File: src/rtl/aes_pkg.sv
// -----------------------------------------------------------------------------
// aes_pkg
// Shared AES GF(2^8) helpers for the MixColumns datapath.
//   AES_POLY : reduction constant for x^8+x^4+x^3+x+1
//   col_t    : one 32-bit state column, row 0 in the MSB byte
//   xtime    : multiply a byte by x (02) in GF(2^8)
//   gf_mul   : multiply a byte by one of the MixColumns constants
// -----------------------------------------------------------------------------
package aes_pkg;

  localparam logic [7:0] AES_POLY = 8'h1B;

  typedef logic [31:0] col_t;

  // Multiply by x, folding the carried-out bit back in through the polynomial.
  function automatic logic [7:0] xtime(input logic [7:0] a);
    return {a[6:0], 1'b0} ^ (a[7] ? AES_POLY : 8'h00);
  endfunction

  // Constant multiply built from an xtime chain: a*2, a*4, a*8 then XOR terms.
  // Only the constants MixColumns/InvMixColumns use are supported; any other
  // constant returns zero.
  function automatic logic [7:0] gf_mul(input logic [7:0] a, input logic [7:0] k);
    logic [7:0] x2;
    logic [7:0] x4;
    logic [7:0] x8;
    logic [7:0] r;
    x2 = xtime(a);
    x4 = xtime(x2);
    x8 = xtime(x4);
    case (k)
      8'h01:   r = a;
      8'h02:   r = x2;
      8'h03:   r = x2 ^ a;
      8'h09:   r = x8 ^ a;
      8'h0B:   r = x8 ^ x2 ^ a;
      8'h0D:   r = x8 ^ x4 ^ a;
      8'h0E:   r = x8 ^ x4 ^ x2;
      default: r = 8'h00;
    endcase
    return r;
  endfunction

endpackage

File: src/rtl/mix_single_column.sv
// -----------------------------------------------------------------------------
// mix_single_column
// Combinational MixColumns / InvMixColumns on one 32-bit column.
//   col_in  : input column, a0 in bits [31:24]
//   inv     : 0 = forward MixColumns, 1 = InvMixColumns
//   col_out : transformed column, r0 in bits [31:24]
// -----------------------------------------------------------------------------
module mix_single_column
  import aes_pkg::*;
(
  input  col_t col_in,
  input  logic inv,
  output col_t col_out
);

  logic [7:0] a0_s;
  logic [7:0] a1_s;
  logic [7:0] a2_s;
  logic [7:0] a3_s;

  assign a0_s = col_in[31:24];
  assign a1_s = col_in[23:16];
  assign a2_s = col_in[15:8];
  assign a3_s = col_in[7:0];

  // Circulant matrix multiply; each output row uses the coefficient row
  // rotated right by its row index.
  always_comb begin
    col_out = 32'h0000_0000;
    if (inv) begin
      col_out[31:24] = gf_mul(a0_s, 8'h0E) ^ gf_mul(a1_s, 8'h0B) ^ gf_mul(a2_s, 8'h0D) ^ gf_mul(a3_s, 8'h09);
      col_out[23:16] = gf_mul(a0_s, 8'h09) ^ gf_mul(a1_s, 8'h0E) ^ gf_mul(a2_s, 8'h0B) ^ gf_mul(a3_s, 8'h0D);
      col_out[15:8]  = gf_mul(a0_s, 8'h0D) ^ gf_mul(a1_s, 8'h09) ^ gf_mul(a2_s, 8'h0E) ^ gf_mul(a3_s, 8'h0B);
      col_out[7:0]   = gf_mul(a0_s, 8'h0B) ^ gf_mul(a1_s, 8'h0D) ^ gf_mul(a2_s, 8'h09) ^ gf_mul(a3_s, 8'h0E);
    end else begin
      col_out[31:24] = gf_mul(a0_s, 8'h02) ^ gf_mul(a1_s, 8'h03) ^ a2_s ^ a3_s;
      col_out[23:16] = a0_s ^ gf_mul(a1_s, 8'h02) ^ gf_mul(a2_s, 8'h03) ^ a3_s;
      col_out[15:8]  = a0_s ^ a1_s ^ gf_mul(a2_s, 8'h02) ^ gf_mul(a3_s, 8'h03);
      col_out[7:0]   = gf_mul(a0_s, 8'h03) ^ a1_s ^ a2_s ^ gf_mul(a3_s, 8'h02);
    end
  end

endmodule

File: src/rtl/mix_column.sv
// -----------------------------------------------------------------------------
// mix_column
// Registered MixColumns / InvMixColumns over a full 128-bit AES state,
// one state per cycle, one cycle of latency.
//   clk       : rising-edge clock
//   rst_n     : synchronous active-low reset
//   in_valid  : in_data / in_inv valid this cycle
//   in_inv    : 0 = MixColumns, 1 = InvMixColumns (per transfer)
//   in_data   : input state, column 0 at bits [127:96]
//   out_valid : out_data carries a fresh result
//   out_data  : transformed state (held across idle cycles)
// -----------------------------------------------------------------------------
module mix_column
  import aes_pkg::*;
(
  input  logic         clk,
  input  logic         rst_n,
  input  logic         in_valid,
  input  logic         in_inv,
  input  logic [127:0] in_data,
  output logic         out_valid,
  output logic [127:0] out_data
);

  logic [127:0] mixed_s;
  logic         out_valid_r;
  logic [127:0] out_data_r;

  // Four independent column mixers; no byte crosses a column boundary.
  for (genvar c = 0; c < 4; c++) begin : g_col
    mix_single_column u_col (
      .col_in  (in_data[127-32*c -: 32]),
      .inv     (in_inv),
      .col_out (mixed_s[127-32*c -: 32])
    );
  end

  // Output register: reset wins; idle cycles drop valid but keep the data.
  always_ff @(posedge clk) begin
    if (!rst_n) begin
      out_valid_r <= 1'b0;
      out_data_r  <= 128'h0;
    end else if (in_valid) begin
      out_valid_r <= 1'b1;
      out_data_r  <= mixed_s;
    end else begin
      out_valid_r <= 1'b0;
    end
  end

  assign out_valid = out_valid_r;
  assign out_data  = out_data_r;

endmodule

File: config.mk
export PLATFORM = asap7
export DESIGN_NAME = mix_column
export DESIGN_NICKNAME = d
export VERILOG_FILES = /design/src/rtl/aes_pkg.sv /design/src/rtl/mix_single_column.sv /design/src/rtl/mix_column.sv
export SDC_FILE = /design/constraint.sdc
export NUM_CORES = 1
export LEC_CHECK = 0
export ABC_AREA = 1
export ABC_CLOCK_PERIOD_IN_PS = 469
export CAP_MARGIN = 20
export CORE_MARGIN = 1.5
export CORE_UTILIZATION = 49
export CORNER = WC
export CTS_CLUSTER_DIAMETER = 15
export DETAILED_ROUTE_END_ITERATION = 12
export DONT_BUFFER_PORTS = 1
export PLACE_DENSITY = 0.66
export REMOVE_ABC_BUFFERS = 1
export SLEW_MARGIN = 20
export SYNTH_ARGS = -nofsm -noshare
export SYNTH_HDL_FRONTEND = slang
export SYNTH_SLANG_ARGS = --single-unit
File: constraint.sdc
# times in ps, capacitances in fF
create_clock -name clk -period 469 [get_ports clk]
set_clock_uncertainty 5 [all_clocks]
set_input_delay 0 -clock clk [delete_from_list [all_inputs] [get_ports clk]]
set_output_delay 0 -clock clk [all_outputs]
set_load 2 [all_outputs]
# Word level (Yosys, flattened, before mapping)
# Cells that the tools add are included.
# totals
ff_bits,129
latchBits,0
ramBits,0
rom_bits,0
wordCells,311
mem_count,0
# op_classes
addsub,0
n_mul,0
div,0
order_cmp,0
eq_ne,0
shifts,0
n_mux,53
n_bitwise,256
reduce_logical,0
# op_table
op,n
8-bit XOR,252
5-bit two-way mux,48
32-bit two-way mux,4
8-bit by 5-bit XOR with 8-bit output,4
1-bit two-way mux,1

# Depth between registers and ports, before layout
# Gate-level depths: netlist of run 1.
# logic_depth
word_depth,12
ltp_mapped,13
ltp_nobuf,12

# Hierarchy
# From an unflattened synthesis of run 1, not the netlist that was laid out.
# hier_totals
cells_unflattened,3031
area_unflattened_um2,384.445
# by_module_without_submodules
mod,instances,cells_each,area_each_um2,seq_area_each_um2
mix_single_column at g_col[1].u_col ...,3,599,75.524,0.000
mix_column,1,688,86.474,37.616
mix_single_column at g_col[0].u_col,1,546,71.398,0.000

# Worst setup path before layout of run 1
# OpenSTA, ideal clock, no wires.
# synth_timing
path_type,input-to-reg
from,in in_data[95]
to,reg out_data_r[92] (netlist: out_data[92])
setup_ps,30.0
t_arrival_ps,379.9
required_time_ps,434.0
setup_slack_ps,54.1
path_stages,9
path_cell_list,BUFx3 -> XOR2x2 -> XNOR2x2 -> XOR2x2 -> XNOR2x2 -> XOR2x2 -> OR2x2 -> NAND2x1 -> AOI21x1
# synth_via
elab_chain_cells,9
elab_cells_between_ends,12
classes_between,mux (2); bitwise (10)
# synth_lines
element,line,rtl
start: declaration,mix_column.sv:20,"input logic [127:0] in_data,"
5-bit two-way mux (*),aes_pkg.sv:17,"return {a[6:0], 1'b0} ^ (a[7] ? AES_POLY : 8'h00);"
8-bit XOR (*),aes_pkg.sv:17,
8-bit XOR,aes_pkg.sv:17,
8-bit XOR (2 in a row),aes_pkg.sv:38,8'h0E: r = x8 ^ x4 ^ x2;
8-bit XOR (3 in a row),mix_single_column.sv:31,"col_out[31:24] = gf_mul(a0_s, 8'h0E) ^ gf_mul(a1_s, 8'h0B) ^ gf_mul(a2_s, 8'h0D) ^ gf_mul(a3_s, 8'h09);"
32-bit two-way mux (*),mix_single_column.sv:30,if (inv) begin
end signal: assignment,mix_column.sv:45,out_data_r <= mixed_s;
end: declaration,mix_column.sv:27,logic [127:0] out_data_r;
# Every way passes the cells marked *; elsewhere a longest branch is shown, timed or not.
# A chain may end at the register's enable or synchronous reset.

==> results.py, run 1 <==
metrics = {
    "run_status": {
        "status": "complete, no violations",
    },
    "pwr": {
        "power_density_nw_per_um2": 6400,
        "finalPower_uw": 2420,
        "ir_worst_vdd_mv": 2.87,
        "p_leak_uw": 4.00,
    },
    "timing": {
        "max_freq_ghz": 2.51,
        "rsz0062_at_grt": "no",
        "hold_violations": 0,
        "tns_ps": 0,
        "worst_pin_slew_ps": 223,
        "fin_crit_ps": 398,
        "whs_ps": 2.78,
        "finalCritPeriodShare_pct": 84.8,
        "max_slew_margin_pct": 30.2,
        "setup_viol": 0,
        "slew_violations": 0,
    },
    "finish": {
        "nets": 2979,
        "fin_area_um2": 378,
        "layout_commonest_cell": "XOR2x2",
        "final_cells": 3103,
        "diodes": 0,
        "layout_common_cells": "992 x XOR2x2, 426 x BUFx2, 241 x INVx1",
        "drive_gt1_share_pct": 64.3,
        "areaGrowthSynthToFinish_pct": 10.4,
    },
    "setup_path": {
        "crit_slowest_cell": "INVx4",
        "timing.rr.end": "out_data[66]",
        "crit_top_cell": "BUFx2",
        "cp_cell_sequence": "BUFx2, BUFx8, INVx4, BUFx6f, AO21x1, AOI21x1, BUFx2, BUFx2",
        "cp_max_fo": 96,
        "worstSetupPathType": "input port to flip-flop",
        "crit_path_start": "in_valid",
        "slowest_delay_ps": 110,
        "arrival_ps": 482,
        "r2r_slack_ps": 229,
        "critPathLaunchType": "input port",
        "required_ps": 553,
        "rr_startpoint": "out_data[66]",
        "reg2reg_depth": 4,
        "crit_path_end_kind": "flip-flop",
    },
    "floorplanning": {
        "core_region_area_um2": 692,
        "die-width_um": 29.4,
        "dieHeight_um": 29.4,
        "dieArea_um2": 866,
        "rows": 97,
        "pin_count": 261,
        "start_util_pct": 49.5,
    },
    "place": {
        "dpl.hpwl_mm": 6.06,
        "dp_cells": 2640,
        "portBuffers": 0,
        "place_congestion": 0.588,
        "placed_area_um2": 337,
    },
    "clocking": {
        "cts_buffers": 17,
        "clkLatencyLatePin_ps": 118,
        "cts_tree": "done",
        "cts_htree_levels": 4,
        "postCtsHoldBufs": 423,
        "postCtsSetupBuffers": 0,
        "cts_root_buffer": "BUFx8",
        "ctsLongestPathBuffers": 2,
        "path_clk_slew_ps": 20,
        "clock-sinks": 129,
    },
    "logic_synthesis": {
        "ys_ff_latch": 129,
        "syn_area_per_cell_um2": 0.135,
        "yosysWarnings": 1,
        "syn-cell-area_um2": 342,
        "synth.distinct_cells": 27,
        "ys_seq_area_share_pct": 11.0,
        "syn_inst": 2544,
    },
    "min_path": {
        "min_to": "out_data[80]",
        "worstHoldPathType": "input port to flip-flop",
        "worstHoldStart": "in_data[77]",
        "holdPathStages": 5,
    },
    "grt": {
        "grt_pass1_wl_mm": 12.7,
        "grtUsagem4_pct": 4.00,
        "use_m3_pct": 25.1,
        "grt_max_degree": 156,
        "grtUsagem2_pct": 25.7,
        "top_usage_layer": "M2",
        "track_usage_pct": 11.9,
        "first_global_vias": 21267,
        "grt_overflow": 0,
    },
    "detailed_routing": {
        "drt-pass1-iter-count": 4,
        "via_per_inst": 7.36,
        "wl_mm": 8.70,
        "wl_per_cell_um": 2.80,
        "vias": 22849,
        "drc": 0,
        "antenna_left": 0,
        "first_iter_violations": 228,
    },
    "job": {
        "drv_cap": 0,
    },
}
Yosys cell counts:
master | n | area, um2
AND2x2 | 13 | 1.14
AND3x1 | 14 | 1.22
AO21x1 | 174 | 15.2
AOI211x1 | 8 | 1.40
AOI21x1 | 126 | 14.7
AOI221x1 | 38 | 7.76
BUFx2 | 99 | 7.22
BUFx3 | 27 | 2.36
BUFx4f | 11 | 1.28
BUFx5 | 10 | 1.17
BUFx6f | 9 | 1.31
BUFx8 | 3 | 0.525
DFFHQNx1 | 129 | 37.6
INVx1 | 244 | 10.7
INVx2 | 1 | 0.0583
NAND2x1 | 66 | 5.77
NAND3x1 | 3 | 0.481
NOR2x1 | 80 | 7.00
NOR3x1 | 2 | 0.321
OA21x2 | 120 | 12.2
OAI21x1 | 109 | 12.7
OR2x2 | 20 | 1.75
OR3x1 | 6 | 0.525
XNOR2x1 | 3 | 0.525
XNOR2x2 | 216 | 34.6
XOR2x1 | 21 | 3.67
XOR2x2 | 992 | 159
how the worst max path moves through the flow:
stage                                to  slack [ps]  cells past startpoint
after CTS                  out_data[76]          95                     11
after global placement    out_data[100]          75                     11
after floorplan             out_data[0]        -584                      2
final                      out_data[98]          71                      8
after global routing       out_data[98]          70                      8
after detailed placement  out_data[100]          67                     11
registers in the layout, summed over array words and instances (netlist names):
name       flops
out_valid      1
out_data     128
final cells by class:
class / count / area (um2)
multi-input combinational: 2011 / 280
inverter: 245 / 10.8
sequential: 129 / 37.6
timing repair buffer: 443 / 34.4
clock inverter: 10 / 1.24
clock buffer: 22 / 6.66
fill: 3327 / 314
tap: 243 / 7.09
routing by layer:
layer	part of all wire [%]	wire length [um]
M7	0	0
M6	0	0
M5	3.4	292
M4	10	873
M3	50	4330
M2	37	3200
critical path: cells and delay by family:
| family | cells | cell delay (ps) |
|---|---|---|
| buffers and inverters | 6 | 358 |
| AO/OA/AOI/OAI | 2 | 70 |
per-stage QoR:
step / utilization, % / setup slack, ps
after floorplan: - / -584
after global placement: 48.8 / 75.0
after detailed placement: 48.8 / 67.1
after CTS: 54.4 / 95.2
after global routing: 54.7 / 69.7
final: 54.7 / 71.3
cells by family after synthesis:
family,synth area share (%)
simple gates,5.32
compound gates,18.7
buf+inv,7.18
xor+xnor,57.8
flops,11.0
report_power, final:
| part | total (uW) | switching, uW | internal (uW) | leakage (uW) |
|---|---|---|---|---|
| Combinational | 1690 | 691 | 996 | 3.47 |
| Sequential | 330 | 20.4 | 309 | 0.366 |
| Clock | 400 | 149 | 251 | 0.163 |
No activity file was read; power rests on OpenSTA's default activity.
==> run 2, diff against run 1 <==
Settings changed: ABC_CLOCK_PERIOD_IN_PS 469 to 375.
Clock period 469 ps to 375 ps, I/O delays scaled along.
==> run 2 against run 1 <==
  * The flow now finishes with violations (setup timing)
  * Sequential share of layout area down 0.23 points
  * Die area stayed put
  * Cell area increased by 2.4%
  * Via count rose by 2.7%
  * Wire length up 2.7%
  * Critical path type unchanged
  * Critical endpoint is now out_data[51]
==> results.py, run 2 (synthesis gave the netlist of run 1 again) <==
metrics = {
    "run_status": {
        "status": "complete, but fails checks",
        "violations": "setup timing",
    },
    "detailed_routing": {
        "wl_m4_um": 927,
        "detail_route.wirelength.m2_mm": 3.18,
        "first_iter_violations": 275,
        "drt-pass1-iter-count": 5,
        "drc": 0,
        "wl_mm": 8.93,
        "antenna_left": 0,
        "wl_m3_mm": 4.51,
        "via_per_inst": 7.29,
        "wl_per_cell_um": 2.77,
        "vias": 23474,
    },
    "place": {
        "placed_area_um2": 343,
        "dpl.hpwl_mm": 6.22,
        "place_congestion": 0.597,
        "dp_cells": 2712,
        "portBuffers": 0,
    },
    "finish": {
        "final_cells": 3222,
        "largest_reg_flops": 128,
        "multi_input_area_um2": 280,
        "layout_commonest_cell": "XOR2x2",
        "nets": 3098,
        "fin_area_um2": 387,
        "ff_latch_area_um2": 37.6,
        "layout_common_cells": "992 x XOR2x2, 541 x BUFx2, 241 x INVx1",
        "drive_gt1_share_pct": 65.8,
        "diodes": 0,
        "fillCellCount": 3338,
        "areaGrowthSynthToFinish_pct": 13.1,
    },
    "timing": {
        "rsz0062_at_grt": "no",
        "max_freq_ghz": 2.66,
        "setup_viol": 1,
        "worst_slack_ps": -1.10,
        "slew_violations": 0,
        "fin_crit_ps": 376,
        "max_slew_margin_pct": 33.2,
        "hold_violations": 0,
        "finalCritPeriodShare_pct": 100,
        "worst_pin_slew_ps": 214,
    },
    "clocking": {
        "cts_root_buffer": "BUFx8",
        "cts_tree": "done",
        "ctsLongestPathBuffers": 2,
        "cts_buffers": 17,
        "clock-sinks": 129,
        "cts_htree_levels": 4,
        "postCtsSetupBuffers": 0,
        "clkLatencyLatePin_ps": 118,
        "path_clk_slew_ps": 21,
    },
    "pwr": {
        "ir_worst_vdd_mv": 3.55,
        "power_density_nw_per_um2": 8040,
        "p_leak_uw": 4.13,
    },
    "grt": {
        "track_usage_pct": 12.4,
        "grt_pass1_wl_mm": 13.2,
        "grt_max_degree": 124,
        "grt_overflow": 0,
        "first_global_vias": 22201,
    },
    "setup_path": {
        "crit_path_end_kind": "flip-flop",
        "cp_max_fo": 9,
        "required_ps": 460,
        "critPathLaunchType": "input port",
        "arrival_ps": 461,
        "worstSetupPathType": "input port to flip-flop",
    },
    "min_path": {
        "worstHoldPathType": "input port to flip-flop",
    },
    "floorplanning": {
        "die-width_um": 29.4,
        "pin_count": 261,
        "dieHeight_um": 29.4,
        "rows": 97,
        "core_region_area_um2": 692,
        "dieArea_um2": 866,
        "start_util_pct": 49.5,
    },
    "job": {
        "drv_cap": 0,
    },
}
## run 2: changes by cell type in the layout (fill, tap and decap cells not counted), sizes merged
cell	change
BUF	+121
INV	-2
## run 2: path summary, 6_finish.rpt
kind / start / to / slack (ps) / cells past startpoint
worst min register to register: out_data[10] / out_data[10] / 85 / 1
worst min-delay path: in_inv / out_data[60] / 4 / 6
worst max-delay path: in_data[39] / out_data[51] / -1 / 11
worst max register to register: out_data[118] / out_data[118] / 137 / 5
## run 2: where the power goes
group	internal (uW)	total [uW]	leakage, uW	switching (uW)
combinational	1280	2160	3.58	871
sequential	387	413	0.366	25.6
clock	355	541	0.181	186
## run 2: worst max-delay path: stages
cell and delay, ps:
BUFx2 55, XNOR2x2 76, XNOR2x2 70, XOR2x2 44, XOR2x2 53, OAI21x1 15
BUFx2 39, AO21x1 33, BUFx2 30, AOI21x1 16, BUFx2 27
## run 2: through the flow
stage | hold WS (ps) | utilization, % | TNS [ps] | setup WS, ps | total power (uW)
after floorplan | -1.85 | - | -76867 | -678 | 2200
after global placement | 9.00 | 49.5 | 0 | 1.78 | 2330
after detailed placement | 9.21 | 49.5 | 0 | 0.903 | 2350
after CTS | 0.00348 | 55.8 | 0 | 11.8 | 3110
after global routing | 1.54 | 56.0 | 0 | 0.422 | 3220
final | 3.86 | 56.0 | -1.10 | -1.10 | 3110
## run 2: layout make-up
cell class                 instances  area share, %
sequential                       129           9.72
clock buffer                      24           1.96
clock inverter                     8          0.275
inverter                         245           2.80
tap                              243           1.83
multi-input combinational       2011           72.4
timing repair buffer             562           11.0
## run 2: routing by layer
layer | global-route usage, % | up-vias | part of all wire (%)
M3 | 26.6 | 1349 | 51
M5 | 2.88 | 2 | 3.4
M4 | 3.99 | 214 | 10
M2 | 26.2 | 13175 | 36
M7 | 0 | - | 0
M6 | 0 | 0 | 0.045
M1 | - | 8734 | -
## run 2: repair_timing
item,in CTS,in global routing
hold endpoints to repair,129,8
setup endpoints to repair,0,1
hold buffers,475,1
==> run 3, diff against run 2 <==
Settings changed: SETUP_SLACK_MARGIN set to 20.0.
==> run 3 against run 2 <==
  * The run now ends clean
  * Worst hold slack gained 3.7 ps
  * Die area is the same
  * Critical path depth is the same
  * First-iteration DRC count grew 0.36%
  * Clock power is essentially flat
  * Core utilization grew 0.39 points
  * Clock-buffer cell count is the same
  * Sequential share of layout area shrank 0.068 points
  * Register-to-register slack lost 15 ps
  * Non-clock buffer count grew 36
  * Sequential power is essentially flat
  * Critical path type unchanged
  * Largest cell class unchanged
  * Largest power group unchanged
==> results.py, run 3 (synthesis gave the netlist of run 1 again) <==
metrics = {
    "detailed_routing": {
        "wl_mm": 8.99,
        "drt-pass1-iter-count": 4,
        "vias": 23651,
        "antenna_left": 0,
        "via_per_inst": 7.26,
        "drc": 0,
        "first_iter_violations": 276,
        "wl_per_cell_um": 2.76,
    },
    "setup_path": {
        "worstSetupPathType": "input port to flip-flop",
        "cp_max_fo": 9,
        "slowest_delay_ps": 76,
        "timing.rr.end": "out_data[115]",
        "crit_slowest_cell": "XOR2x2",
        "critPathLaunchType": "input port",
        "cp_cell_sequence": "BUFx2, INVx1, XOR2x2, XOR2x2, XOR2x2, XNOR2x2, NOR2x1, OAI21x1, BUFx2, AOI21x1, BUFx2",
        "arrival_ps": 438,
        "r2r_slack_ps": 122,
        "rr_startpoint": "out_data[115]",
        "crit_path_end_kind": "flip-flop",
        "reg2reg_depth": 5,
        "required_ps": 460,
    },
    "finish": {
        "diodes": 0,
        "utilization_pct": 56.4,
        "nets": 3134,
        "layout_commonest_cell": "XOR2x2",
        "largest_reg_flops": 128,
        "layout_common_cells": "992 x XOR2x2, 575 x BUFx2, 241 x INVx1",
        "final_cells": 3258,
        "areaGrowthSynthToFinish_pct": 13.9,
        "fillCellCount": 3318,
        "drive_gt1_share_pct": 66.2,
    },
    "timing": {
        "setup_viol": 0,
        "finalCritPeriodShare_pct": 94.3,
        "rsz0062_at_grt": "no",
        "fin_crit_ps": 353,
        "slew_violations": 0,
        "max_freq_ghz": 2.83,
        "worst_pin_slew_ps": 216,
        "hold_violations": 0,
        "max_slew_margin_pct": 32.5,
        "whs_ps": 7.52,
    },
    "floorplanning": {
        "dieHeight_um": 29.4,
        "dieArea_um2": 866,
        "rows": 97,
        "pin_count": 261,
        "core_region_area_um2": 692,
        "start_util_pct": 49.5,
        "die-width_um": 29.4,
    },
    "min_path": {
        "worstHoldPathType": "input port to flip-flop",
        "min_to": "out_data[11]",
        "holdPathStages": 5,
        "worstHoldStart": "in_data[19]",
    },
    "clocking": {
        "cts_tree": "done",
        "cts_buffers": 17,
        "clkLatencyLatePin_ps": 118,
        "clock-sinks": 129,
        "path_clk_slew_ps": 20,
        "cts_htree_levels": 4,
        "cts_root_buffer": "BUFx8",
        "ctsLongestPathBuffers": 2,
    },
    "pwr": {
        "finalPower_uw": 3140,
        "power.share.clock_pct": 17.3,
        "p_int_uw": 2040,
        "switchingPower_uw": 1090,
        "power_density_nw_per_um2": 8050,
        "comb_power_share_pct": 69.5,
        "p_leak_uw": 4.17,
        "ir_worst_vdd_mv": 3.55,
        "seqPwrFrac_pct": 13.2,
        "switching_share_pct": 34.7,
    },
    "place": {
        "dp_cells": 2712,
        "portBuffers": 0,
        "dpl.hpwl_mm": 6.22,
        "place_congestion": 0.597,
    },
    "run_status": {
        "status": "complete, no violations",
    },
    "grt": {
        "grt_overflow": 0,
        "track_usage_pct": 12.4,
        "grt_max_degree": 101,
        "first_global_vias": 22380,
        "grt_pass1_wl_mm": 13.2,
    },
    "job": {
        "drv_cap": 0,
    },
}
-- run 3: routing by layer --
metal | wire length (um) | GRT usage, % | vias up
M1 | - | - | 8805
M2 | 3190 | 26.5 | 13237
M3 | 4520 | 26.5 | 1366
M4 | 959 | 3.97 | 241
M5 | 330 | 3.06 | 2
M6 | 0 | 0 | 0
M7 | 0 | 0 | -
-- run 3: how the worst max path moves through the flow --
stage          cells after the start            to  slack [ps]        start
3_3_place_gp                       8  out_data[85]           2  in_data[77]
6_report                          11  out_data[20]          22  in_data[13]
3_5_place_dp                       8  out_data[85]         0.9  in_data[77]
2_1_floorplan                      2   out_data[0]        -678     in_valid
5_1_grt                           11  out_data[20]          23  in_data[13]
4_1_cts                           11  out_data[20]          25  in_data[13]
-- run 3: critical path: cells and delay by family --
kind / cells / cell delay, ps
xor gates and xnor gates: 4 / 233
buffers and inverters: 4 / 155
AOI/OAI and AO/OA: 2 / 31
and+or+nand+nor: 1 / 17
-- run 3: power by group through the flow --
stage	clock network, uW	registers, uW	logic (uW)
after floorplan	0	416	1780
after global placement	0	422	1910
after detailed placement	0	422	1920
after CTS	549	413	2170
after global routing	563	415	2270
final	542	413	2180
-- run 3: area by class of cell --
| cell class | instances | area (um2) | area share [%] |
|---|---|---|---|
| well taps | 243 | 7.09 | 1.82 |
| clock buffers | 24 | 7.58 | 1.94 |
| repair buffers | 598 | 45.4 | 11.7 |
| multi-input cells | 2011 | 280 | 71.9 |
| flip-flops and latches | 129 | 37.6 | 9.65 |
| inverters | 245 | 10.9 | 2.79 |
| clock inverters | 8 | 1.06 | 0.273 |
-- run 3: what timing repair did --
action	CTS	global route
setup endpoints to repair	0	6
endpoints found under the hold margin	129	2
setup buffers	0	4
hold buffers	507	1
-- run 3: through the flow --
| stage | instance area (um2) | worst slack, ps | setup TNS (ps) |
|---|---|---|---|
| global placement | 343 | 1.78 | 0 |
| floorplan | 329 | -678 | -76867 |
| CTS | 389 | 24.9 | 0 |
| finish | 390 | 21.5 | 0 |
| detailed placement | 343 | 0.903 | 0 |
| global route | 390 | 22.6 | 0 |
